[config.mk]
export PLATFORM = ihp-sg13g2
export DESIGN_NAME = mult_div_unit
export DESIGN_NICKNAME = d
export VERILOG_FILES = /design/src/rtl/mult_div_unit.sv
export SDC_FILE = /design/constraint.sdc
export NUM_CORES = 1
export LEC_CHECK = 0
export BUFFER_PORTS_ARGS = -buffer_cell sg13g2_buf_2
export CAP_MARGIN = 5
export CORE_MARGIN = 22
export CORE_UTILIZATION = 40
export CTS_CLUSTER_SIZE = 7
export DETAILED_ROUTE_END_ITERATION = 10
export SETUP_SLACK_MARGIN = 0.05
export SLEW_MARGIN = 30
export SYNTH_ARGS = -nofsm -noshare
export SYNTH_HDL_FRONTEND = slang
export SYNTH_SLANG_ARGS = --single-unit
[constraint.sdc]
create_clock -name clk -period 6.9 [get_ports clk]
set_input_delay 1.38 -clock clk [delete_from_list [all_inputs] [get_ports clk]]
set_output_delay 1.38 -clock clk [all_outputs]
set_load 0.02 [all_outputs]
[src/rtl/mult_div_unit.sv]
// Multicycle integer multiply/divide unit producing HI/LO results for
// MIPS mult, multu, div and divu. Multiplication is a radix-2 shift-add on
// operand magnitudes; division is restoring shift-subtract on magnitudes.
// A final fix-up stage restores signs before writing hi/lo.
module mult_div_unit #(
    parameter int WIDTH = 32
) (
    input  logic             clk,
    input  logic             reset,
    input  logic             start,
    input  logic [1:0]       op,
    input  logic [WIDTH-1:0] a,
    input  logic [WIDTH-1:0] b,
    output logic             busy,
    output logic             done,
    output logic             div_zero,
    output logic [WIDTH-1:0] hi,
    output logic [WIDTH-1:0] lo
);

    localparam int CNT_W = $clog2(WIDTH + 1);

    typedef enum logic [1:0] {
        IDLE = 2'd0,
        RUN  = 2'd1,
        FIN  = 2'd2
    } state_t;

    state_t             state;
    logic [CNT_W-1:0]   cnt;
    logic               is_div;
    logic               neg_q;     // negate product (mult) or quotient (div)
    logic               neg_r;     // negate remainder: dividend was negative
    logic               dz;        // divide by zero detected at launch

    // acc_hi:acc_lo is the product shift register for multiply and the
    // remainder:quotient shift register for divide; m holds the
    // multiplicand magnitude or the divisor magnitude.
    logic [WIDTH-1:0]   acc_hi;
    logic [WIDTH-1:0]   acc_lo;
    logic [WIDTH-1:0]   m;

    // Launch-time operand conditioning (op[0]=0 selects the signed forms)
    logic               signed_op;
    logic               a_neg;
    logic               b_neg;
    logic [WIDTH-1:0]   a_mag;
    logic [WIDTH-1:0]   b_mag;
    logic               b_is_zero;

    assign signed_op = ~op[0];
    assign a_neg     = signed_op & a[WIDTH-1];
    assign b_neg     = signed_op & b[WIDTH-1];
    // The magnitude of MIN is itself, which as an unsigned value is exactly right.
    assign a_mag     = a_neg ? ({WIDTH{1'b0}} - a) : a;
    assign b_mag     = b_neg ? ({WIDTH{1'b0}} - b) : b;
    assign b_is_zero = (b == {WIDTH{1'b0}});

    // Single iteration step for the RUN state
    logic [WIDTH:0]     mul_sum;
    logic [WIDTH:0]     div_shift;
    logic [WIDTH-1:0]   div_diff;
    logic               div_fits;
    logic [WIDTH-1:0]   step_hi;
    logic [WIDTH-1:0]   step_lo;

    // Combinational next value of the shift registers for one iteration
    always_comb begin
        // NOTE: every always_comb output gets a default first so no path leaves it unassigned (no latch).
        step_hi   = acc_hi;
        step_lo   = acc_lo;
        mul_sum   = {1'b0, acc_hi} + {1'b0, m};
        div_shift = {acc_hi, acc_lo[WIDTH-1]};
        // The partial remainder is always below the divisor, so the low
        // WIDTH bits of the difference are exact whenever it fits.
        div_diff  = div_shift[WIDTH-1:0] - m;
        div_fits  = (div_shift >= {1'b0, m});
        if (is_div) begin
            step_hi = div_fits ? div_diff : div_shift[WIDTH-1:0];
            step_lo = {acc_lo[WIDTH-2:0], div_fits};
        end else if (acc_lo[0]) begin
            step_hi = mul_sum[WIDTH:1];
            step_lo = {mul_sum[0], acc_lo[WIDTH-1:1]};
        end else begin
            step_hi = {1'b0, acc_hi[WIDTH-1:1]};
            step_lo = {acc_hi[0], acc_lo[WIDTH-1:1]};
        end
    end

    // Sign fix-up of the finished magnitude results
    logic [2*WIDTH-1:0] prod_fix;
    logic [WIDTH-1:0]   q_fix;
    logic [WIDTH-1:0]   r_fix;

    // Restore signs: product/quotient by sign(a)^sign(b), remainder by sign(a)
    always_comb begin
        prod_fix = {acc_hi, acc_lo};
        q_fix    = acc_lo;
        r_fix    = acc_hi;
        if (neg_q) begin
            prod_fix = {(2*WIDTH){1'b0}} - {acc_hi, acc_lo};
            q_fix    = {WIDTH{1'b0}} - acc_lo;
        end
        if (neg_r) begin
            r_fix = {WIDTH{1'b0}} - acc_hi;
        end
    end

    // Control FSM, iteration registers and registered outputs
    always_ff @(posedge clk) begin
        // NOTE: sequential state uses non-blocking assignments so every register samples pre-edge values.
        if (reset) begin
            state    <= IDLE;
            cnt      <= '0;
            is_div   <= 1'b0;
            neg_q    <= 1'b0;
            neg_r    <= 1'b0;
            dz       <= 1'b0;
            acc_hi   <= '0;
            acc_lo   <= '0;
            m        <= '0;
            busy     <= 1'b0;
            done     <= 1'b0;
            div_zero <= 1'b0;
            hi       <= '0;
            lo       <= '0;
        end else begin
            case (state)
                IDLE: begin
                    if (start) begin
                        is_div <= op[1];
                        neg_q  <= a_neg ^ b_neg;
                        neg_r  <= a_neg;
                        acc_hi <= '0;
                        // Multiply: acc_lo = multiplier, m = multiplicand.
                        // Divide:   acc_lo = dividend,   m = divisor.
                        acc_lo <= op[1] ? a_mag : b_mag;
                        m      <= op[1] ? b_mag : a_mag;
                        cnt    <= CNT_W'(WIDTH);
                        busy   <= 1'b1;
                        if (op[1] && b_is_zero) begin
                            dz    <= 1'b1;
                            state <= FIN;
                        end else begin
                            dz    <= 1'b0;
                            state <= RUN;
                        end
                    end
                end

                RUN: begin
                    acc_hi <= step_hi;
                    acc_lo <= step_lo;
                    cnt    <= cnt - CNT_W'(1);
                    if (cnt == CNT_W'(1)) begin
                        state <= FIN;
                    end
                end

                FIN: begin
                    // First FIN cycle writes the result and raises done;
                    // the second (done high) drops busy and returns to IDLE.
                    if (!done) begin
                        done <= 1'b1;
                        if (dz) begin
                            div_zero <= 1'b1;
                        end else if (is_div) begin
                            hi <= r_fix;
                            lo <= q_fix;
                        end else begin
                            {hi, lo} <= prod_fix;
                        end
                    end else begin
                        done     <= 1'b0;
                        div_zero <= 1'b0;
                        busy     <= 1'b0;
                        dz       <= 1'b0;
                        state    <= IDLE;
                    end
                end

                default: begin
                    state <= IDLE;
                end
            endcase
        end
    end

endmodule

==> results of run 1 <==
## cell usage after synthesis, types with 3 or more instances
cell type,count,area (sq um)
and4_1,8,116
or4_1,9,131
a22oi_1,52,564
o21ai_1,193,1750
nor2_1,282,2050
xnor2_1,164,2380
xor2_1,67,973
mux2_1,47,853
nor3_1,93,844
buf_2,33,299
nor4_2,9,196
inv_1,73,397
a21oi_1,172,1560
and2_1,38,345
nor4_1,14,152
a221oi_1,53,769
buf_1,222,1610
nand3_1,56,508
and3_1,5,63.5
nor2b_1,33,299
nand2b_1,53,481
buf_8,6,142
a21oi_2,3,43.5
nand4_1,20,218
buf_4,11,160
nand2_1,212,1540
or2_1,27,245
a21o_1,15,191
nand3b_1,8,102
or3_1,9,114
dfrbpq_1,175,8570
## area by class of cell
| class | count | area, sq um |
|---|---|---|
| fillers | 4307 | 37600 |
| multi-input cells | 1646 | 16500 |
| flip-flops and latches | 175 | 8570 |
| repair buffers | 324 | 2600 |
| clock buffers | 49 | 1500 |
| tie cells | 175 | 1270 |
| inverters | 74 | 405 |
| clock inverters | 15 | 81.6 |
## metal layers
layer	vias up	wire, microns
Metal1	7769	-
Metal2	7191	36300
Metal4	21	5180
Metal5	-	138
Metal3	661	30400
## state kept, by name (all words and copies together), names as in the netlist
register	count
cnt	6
dz	1
div_zero	1
acc_lo	32
is_div	1
busy	1
state	2
done	1
acc_hi	32
neg_q	1
hi	32
lo	32
m	32
neg_r	1
## through the flow
stage | hold WS [ps] | setup slack, ps | instance area [sq um]
after floorplan | 284 | 3350 | 29100
after global placement | 280 | 2940 | 29400
after detailed placement | 280 | 2840 | 29400
after CTS | 288 | 3250 | 31000
after global routing | 303 | 3000 | 31000
final | 285 | 3190 | 31000
## power by group through the flow
stage | clock [mW] | sequential [mW] | combinational (mW)
floorplan | 0 | 1.46 | 0.407
global placement | 0 | 1.49 | 0.501
detailed placement | 0 | 1.49 | 0.508
CTS | 1.06 | 1.48 | 0.510
global route | 1.11 | 1.49 | 0.570
finish | 1.06 | 1.48 | 0.518
## path summary, 6_finish.rpt
kind | to | start | slack, ps | depth (start not counted)
worst min-delay path | hi[19] | hi[19] | 280 | 2
worst max register to register | acc_hi[24] | acc_lo[31] | 3620 | 15
worst max-delay path | state[1] | b[0] | 3190 | 13
worst min register to register | hi[19] | hi[19] | 280 | 2
## critical path, stage by stage
cell and delay [ps]:
buf_2 80, or4_1 300, nor4_2 190, nand3b_1 250, nor4_2 260, nand3b_1 210, or4_1 270, nor4_2 330
nand2_1 190, nor4_2 180, and3_1 170, o21ai_1 70, a21oi_1 80
## cells by family (layout without fill, tap and decap cells)
logic type,after synthesis,after routing,share of synthesized area
xor gates and xnor gates,231,231,0.121
AOI/OAI and AO/OA,488,488,0.176
and+or+nand+nor,879,879,0.268
DFF,175,175,0.309
other,1,175,0.000261
muxes,48,48,0.0314
buffers and inverters,347,462,0.0958
==> flow_metrics.env, run 1 <==
export IMPL_ios=136
export IMPL_drv_fanout=1
export IMPL_rows=69
export IMPL_finalPower_mw=3.06
export IMPL_grt_pass1_wl_microns=107000
export IMPL_hold_class="flip-flop to flip-flop"
export IMPL_fin_skew_ps=10.7
export IMPL_die_y_microns=308
export IMPL_cap_violations=0
export IMPL_portBuffers=135
export IMPL_finalNonFillerCells=2458
export IMPL_period_minus_slack_ps=3710
export IMPL_area_delta_synth_final_pct=11.5
export IMPL_nets=2514
export IMPL_crit_type="primary input to flip-flop"
export IMPL_slew_headroom=0.782
export IMPL_start_util=0.405
export IMPL_antenna_found_initial=0
export IMPL_drt_wirelength_per_cell_microns=29.3
export IMPL_finalHoldViolations=0
export IMPL_yosysUniqueCellTypes=37
export IMPL_cts_resized=0
export IMPL_final_common_cell="nor2_1"
export IMPL_grt_pass1_vias=14900
export IMPL_grt_setup_unrepaired="false"
export IMPL_dp_hpwl_microns=59200
export IMPL_cts_tree="done"
export IMPL_synth_flop_cell="dfrbpq_1"
export IMPL_fin_util=0.452
export IMPL_ys_ff_latch=175
export IMPL_metal2_usage=0.246
export IMPL_root_buffer="buf_8"
export IMPL_start_kind="primary input"
export IMPL_coreArea_sq_mm=0.0686
export IMPL_use_metal4=0.00687
export IMPL_p_sw_frac=0.239
export IMPL_cts_hold_buf=0
export IMPL_cts_setup_buffers=0
export IMPL_syn_area_per_cell_sq_um=12.8
export IMPL_diodes=0
export IMPL_finalCritPeriodShare=0.538
export IMPL_firstDrtPassIters=5
export IMPL_power_share_clock=0.347
export IMPL_track_usage=0.0980
export IMPL_clock_path_buffers=3
export IMPL_crit_required_ps=7150
export IMPL_violations="max-fanout violations"
export IMPL_path_clk_slew_ps=30
export IMPL_status="finished with violations"
export IMPL_cp_data_arrival_time_ps=3970
export IMPL_dp_cells=2394
export IMPL_gp_congestion=0.541
export IMPL_ant_nets=0
export IMPL_maxSlewViolCount=0
export IMPL_ys_warn_count=1
export IMPL_setup_tns_final_ps=0
export IMPL_worstSkewPairLatency_ps=380
export IMPL_worstMarginPinSlew_ps=546
export IMPL_final_cell_mix="nor2_1 (282), nand2_1 (212), o21ai_1 (193), buf_1 (189)"
export IMPL_wl_microns=72100
export IMPL_route_detailed_drc=0
export IMPL_end_kind="flip-flop"
export IMPL_p_sw_uw=732
export IMPL_htree_levels=5
export IMPL_grtUsagemetal3=0.150
export IMPL_drive_above_1_share=0.0818
export IMPL_drt_iter0_markers=1079
export IMPL_taps=0
export IMPL_via_per_inst=6.36
export IMPL_clock_sinks=175
export IMPL_path_max_fanout=6
export IMPL_die_w_microns=308
export IMPL_synthesis_instances=2169
export IMPL_power_density_mw_per_mm2=98.8
export IMPL_top_usage_layer="Metal2"
export IMPL_fmax_mhz=269
export IMPL_dieArea_sq_mm=0.0946
export IMPL_overflow=0
export IMPL_setup_viol=0
export IMPL_pwr_share_comb=0.169
export IMPL_cts_buffers=49
export IMPL_synth_seq_area_share=0.309
export IMPL_p_int_mw=2.33
export IMPL_seqPwrFrac=0.484
export IMPL_grt_max_degree=17
export IMPL_power_leakage_nw=2470
export IMPL_synth_area_sq_mm=0.0278
export IMPL_vias=15600
export IMPL_ir_worst_vdd_v=0.00161
Note: power is estimated with default switching activity, not from simulation.
==> inputs of run 2 (changes only) <==
==> constraint.sdc (replaced) <==
create_clock -name clk -period 3.01 [get_ports clk]
set_input_delay 0.602 -clock clk [delete_from_list [all_inputs] [get_ports clk]]
set_output_delay 0.602 -clock clk [all_outputs]
set_load 0.02 [all_outputs]
==> flow_metrics.env, run 2 (synthesis results as in run 1) <==
export IMPL_taps=0
export IMPL_rows=69
export IMPL_grt_max_degree=17
export IMPL_drv_fanout=1
export IMPL_slowest_delay_ps=300
export IMPL_maxSlewViolCount=0
export IMPL_cp_slowest_cell="nor4_2"
export IMPL_nets=2547
export IMPL_worstMarginPinSlew_ps=523
export IMPL_vias=15700
export IMPL_clock_sinks=175
export IMPL_final_cell_mix="nor2_1 (282), buf_1 (216), nand2_1 (212), o21ai_1 (193)"
export IMPL_grt_pass1_vias=15400
export IMPL_slew_headroom=0.791
export IMPL_path_cells="buf_2 > or4_1 > nor4_2 > nand3b_1 > nor4_2 > nand3b_1 > or4_1 > nor4_2 > nand2_1 > nor4_2 > and3_1 > o21ai_1 > a21oi_1"
export IMPL_dp_hpwl_microns=59900
export IMPL_drive_above_1_share=0.0835
export IMPL_drt_metal2_wl_microns=37100
export IMPL_status="finished with violations"
export IMPL_cap_violations=0
export IMPL_dr_wl_metal3_microns=30800
export IMPL_path_clk_slew_ps=30
export IMPL_die_w_microns=308
export IMPL_crit_family="simple AND/OR/NAND/NOR gates"
export IMPL_cp_data_arrival_time_ps=3010
export IMPL_ios=136
export IMPL_finalPower_mw=7.03
export IMPL_ant_nets=0
export IMPL_coreArea_sq_mm=0.0686
export IMPL_placed_area_sq_mm=0.0296
export IMPL_worstSkewPairLatency_ps=380
export IMPL_clock_path_buffers=3
export IMPL_crit_required_ps=3260
export IMPL_die_y_microns=308
export IMPL_ir_worst_vdd_v=0.0151
export IMPL_start_util=0.405
export IMPL_via_per_inst=6.30
export IMPL_critPathMostFrequentCell="nor4_2"
export IMPL_hold_class="flip-flop to flip-flop"
export IMPL_area_delta_synth_final_pct=12.4
export IMPL_fin_skew_ps=11.5
export IMPL_gp_congestion=0.540
export IMPL_firstDrtPassIters=5
export IMPL_grt_pass1_wl_microns=109000
export IMPL_track_usage=0.0998
export IMPL_antenna_found_initial=0
export IMPL_cts_buffers=49
export IMPL_fmax_mhz=363
export IMPL_crit_type="primary input to flip-flop"
export IMPL_path_max_fanout=6
export IMPL_final_common_cell="nor2_1"
export IMPL_drt_iter0_markers=1085
export IMPL_route_detailed_drc=0
export IMPL_cp_buffers_inverters=1
export IMPL_power_density_mw_per_mm2=225
export IMPL_final_cell_area_sq_mm=0.0312
export IMPL_root_buffer="buf_8"
export IMPL_metal4WireLength_microns=4990
export IMPL_portBuffers=135
export IMPL_end_kind="flip-flop"
export IMPL_drt_wirelength_per_cell_microns=29.3
export IMPL_finalHoldViolations=0
export IMPL_dieArea_sq_mm=0.0946
export IMPL_finalCritPeriodShare=0.916
export IMPL_period_minus_slack_ps=2760
export IMPL_grt_setup_unrepaired="false"
export IMPL_diodes=0
export IMPL_cts_tree="done"
export IMPL_wl_microns=73100
export IMPL_violations="max-fanout violations"
export IMPL_power_leakage_nw=2450
export IMPL_setup_viol=0
export IMPL_start_kind="primary input"
export IMPL_overflow=0
export IMPL_htree_levels=5
-- run 2: cell count changes in the layout (fill, tap and decap cells not counted), sizes merged --
cell | before | now
buf | 373 | 406
-- run 2: metrics by stage --
step / util / TNS, ps / hold WS, ps / worst slack [ps] / instances
after detailed placement: 0.432 / -470 / 282 / -100 / 2422
after CTS: 0.455 / 0 / 290 / 89.2 / 2487
after global placement: 0.432 / -28.4 / 279 / -14.3 / 2422
after global routing: 0.455 / 0 / 307 / 58.1 / 2491
after floorplan: - / 0 / 284 / 240 / 2343
final: 0.455 / 0 / 292 / 254 / 2491
-- run 2: tightest hold or removal path, cell delays in order (launching register included) --
cell and delay [ps]:
dfrbpq_1 180, nand3_1 40, o21ai_1 40
-- run 2: path summary, 6_finish.rpt --
kind              from          to  slack, ps  cells past startpoint
max               b[0]    state[1]        250                     13
min             hi[27]      hi[27]        290                      2
min reg2reg     hi[27]      hi[27]        290                      2
max reg2reg  acc_hi[0]  acc_hi[24]        280                     14
-- run 2: what timing repair did --
action,4_1_cts,5_1_grt
setup endpoints to repair,1,13
pin swaps,1,6
setup buffers,1,4
resized for setup,0,2
hold buffers,0,0
-- run 2: final cells by class --
class | instances | area (sq um)
clock buffer | 49 | 1500
clock inverter | 15 | 81.6
timing repair buffer | 357 | 2850
tie | 175 | 1270
fill | 4299 | 37400
multi-input combinational | 1646 | 16600
sequential | 175 | 8570
inverter | 74 | 405
-- run 2: layer usage --
layer | vias up | track usage | part of all wire
Metal1 | 7844 | - | -
Metal2 | 7205 | 0.249 | 0.51
Metal3 | 622 | 0.153 | 0.42
Metal4 | 14 | 0.00787 | 0.068
Metal5 | - | 0.000762 | 0.0031
-- run 2: power by group --
| part | total (mW) | switching (mW) | internal [mW] |
|---|---|---|---|
| combinational | 1.21 | 0.754 | 0.457 |
| sequential | 3.39 | 0.0989 | 3.29 |
| clock | 2.43 | 0.832 | 1.59 |
| total | 7.03 | 1.68 | 5.34 |
==> inputs of run 3 (changes only) <==
--- a/config.mk
+++ b/config.mk
@@ -11,6 +11,7 @@
 export CORE_UTILIZATION = 40
 export CTS_CLUSTER_SIZE = 7
 export DETAILED_ROUTE_END_ITERATION = 10
+export RECOVER_POWER = 25
 export SETUP_SLACK_MARGIN = 0.05
 export SLEW_MARGIN = 30
 export SYNTH_ARGS = -nofsm -noshare
==> constraint.sdc (replaced) <==
create_clock -name clk -period 3.23 [get_ports clk]
set_input_delay 0.646 -clock clk [delete_from_list [all_inputs] [get_ports clk]]
set_output_delay 0.646 -clock clk [all_outputs]
set_load 0.02 [all_outputs]
==> flow_metrics.env, run 3 (synthesis results as in run 1) <==
export IMPL_status="finished with violations"
export IMPL_violations="max-fanout violations"
export IMPL_fin_util=0.452
export IMPL_cap_violations=0
export IMPL_nets=2533
export IMPL_grt_pass1_vias=15300
export IMPL_drt_wirelength_per_cell_microns=29.7
export IMPL_start_util=0.405
export IMPL_p_sw_frac=0.241
export IMPL_ios=136
export IMPL_overflow=0
export IMPL_power_share_clock=0.346
export IMPL_firstDrtPassIters=5
export IMPL_final_common_cell="nor2_1"
export IMPL_setup_viol=0
export IMPL_grt_setup_unrepaired="false"
export IMPL_rows=69
export IMPL_cp_data_arrival_time_ps=3140
export IMPL_root_buffer="buf_8"
export IMPL_cts_buffers=49
export IMPL_p_int_mw=4.97
export IMPL_dp_hpwl_microns=60500
export IMPL_diodes=0
export IMPL_cts_resized=0
export IMPL_path_clk_slew_ps=30
export IMPL_finalCritPeriodShare=0.898
export IMPL_die_w_microns=308
export IMPL_final_cell_mix="nor2_1 (282), buf_1 (262), nand2_1 (212), o21ai_1 (193)"
export IMPL_taps=0
export IMPL_crit_type="flip-flop to flip-flop"
export IMPL_cp_slowest_cell="a221oi_1"
export IMPL_power_density_mw_per_mm2=211
export IMPL_drt_iter0_markers=1133
export IMPL_wl_microns=73500
export IMPL_grt_max_degree=17
export IMPL_track_usage=0.101
export IMPL_dr_wl_metal3_microns=31400
export IMPL_cts_hold_buf=0
export IMPL_vias=15800
export IMPL_seqPwrFrac=0.483
export IMPL_start_kind="flip-flop"
export IMPL_crit_required_ps=3470
export IMPL_route_detailed_drc=0
export IMPL_slew_headroom=0.748
export IMPL_period_minus_slack_ps=2900
export IMPL_pwr_share_comb=0.171
export IMPL_path_cells="nand2b_1 > a221oi_1 > o21ai_1 > a221oi_1 > o21ai_1 > and4_1 > o21ai_1 > a21o_1 > nand2_1 > buf_1 > buf_4 > a21oi_1 > nand2_1 > a221oi_1"
export IMPL_htree_levels=5
export IMPL_slowest_delay_ps=330
export IMPL_clock_sinks=175
export IMPL_metal4WireLength_microns=4880
export IMPL_gp_congestion=0.531
export IMPL_finalHoldViolations=0
export IMPL_antenna_found_initial=0
export IMPL_multi_input_area_sq_mm=0.0165
export IMPL_area_delta_synth_final_pct=11.6
export IMPL_setup_tns_final_ps=0
export IMPL_path_max_fanout=8
export IMPL_power_leakage_nw=2450
export IMPL_fin_skew_ps=9.03
export IMPL_drive_above_1_share=0.0593
export IMPL_worstSkewPairLatency_ps=380
export IMPL_cts_setup_buffers=0
export IMPL_drt_metal2_wl_microns=37200
export IMPL_grt_pass1_wl_microns=109000
export IMPL_maxSlewViolCount=0
export IMPL_die_y_microns=308
export IMPL_coreArea_sq_mm=0.0686
export IMPL_cp_buffers_inverters=2
export IMPL_cts_tree="done"
export IMPL_ant_nets=0
export IMPL_via_per_inst=6.39
export IMPL_worstMarginPinSlew_ps=632
export IMPL_end_kind="flip-flop"
export IMPL_nFillCells=4352
export IMPL_ir_worst_vdd_v=0.00360
export IMPL_portBuffers=135
export IMPL_crit_family="compound AO/OA/AOI/OAI gates"
export IMPL_clock_path_buffers=3
export IMPL_p_sw_mw=1.58
export IMPL_fmax_mhz=345
export IMPL_hold_class="flip-flop to flip-flop"
export IMPL_regArea_sq_mm=0.00857
export IMPL_dieArea_sq_mm=0.0946
export IMPL_drv_fanout=1
==> run 3: cell count changes in the layout (fill, tap and decap cells not counted) <==
cell | before | now
buf_1 | 216 | 262
buf_2 | 141 | 80
buf_4 | 0 | 1
nor4_1 | 13 | 14
nor4_2 | 10 | 9
==> run 3: path summary, 6_finish.rpt <==
path,startpoint,to,slack (ps),depth (start not counted)
setup / recovery,m[1],acc_lo[0],330,14
hold / removal,hi[15],hi[15],290,2
setup reg to reg,m[1],acc_lo[0],330,14
hold reg to reg,hi[15],hi[15],290,2
==> run 3: area by class of cell <==
class	instances	area share
Inverter	74	0.0130
Timing Repair Buffer	343	0.0852
Clock inverter	15	0.00263
Tie cell	175	0.0409
Multi-Input combinational cell	1646	0.533
Sequential cell	175	0.276
Clock buffer	49	0.0485
==> run 3: metrics by stage <==
stage | instances | area (sq um) | hold WS, ps | setup slack (ps) | power, mW
after floorplan | 2343 | 29100 | 284 | 416 | 3.99
after global placement | 2413 | 29500 | 276 | 166 | 4.27
after detailed placement | 2413 | 29500 | 282 | 68.8 | 4.29
after CTS | 2477 | 31100 | 292 | 407 | 6.56
after global routing | 2477 | 31000 | 304 | 142 | 6.80
final | 2477 | 31000 | 285 | 330 | 6.56
==> run 3: power by group through the flow <==
| stage | Sequential [mW] | Combinational, mW | Clock [mW] |
|---|---|---|---|
| floorplan | 3.12 | 0.868 | 0 |
| global placement | 3.19 | 1.08 | 0 |
| detailed placement | 3.20 | 1.09 | 0 |
| CTS | 3.17 | 1.10 | 2.29 |
| global route | 3.18 | 1.23 | 2.39 |
| finish | 3.17 | 1.12 | 2.27 |
==> run 3: layer usage <==
layer / track usage / share of wire
Metal5: 0 / 0.00027
Metal4: 0.00805 / 0.066
Metal3: 0.154 / 0.43
Metal2: 0.251 / 0.51
==> run 3: tightest hold or removal path, stage by stage (launching register included) <==
cell      delay [ps]
dfrbpq_1         170
nand3_1           40
o21ai_1           40
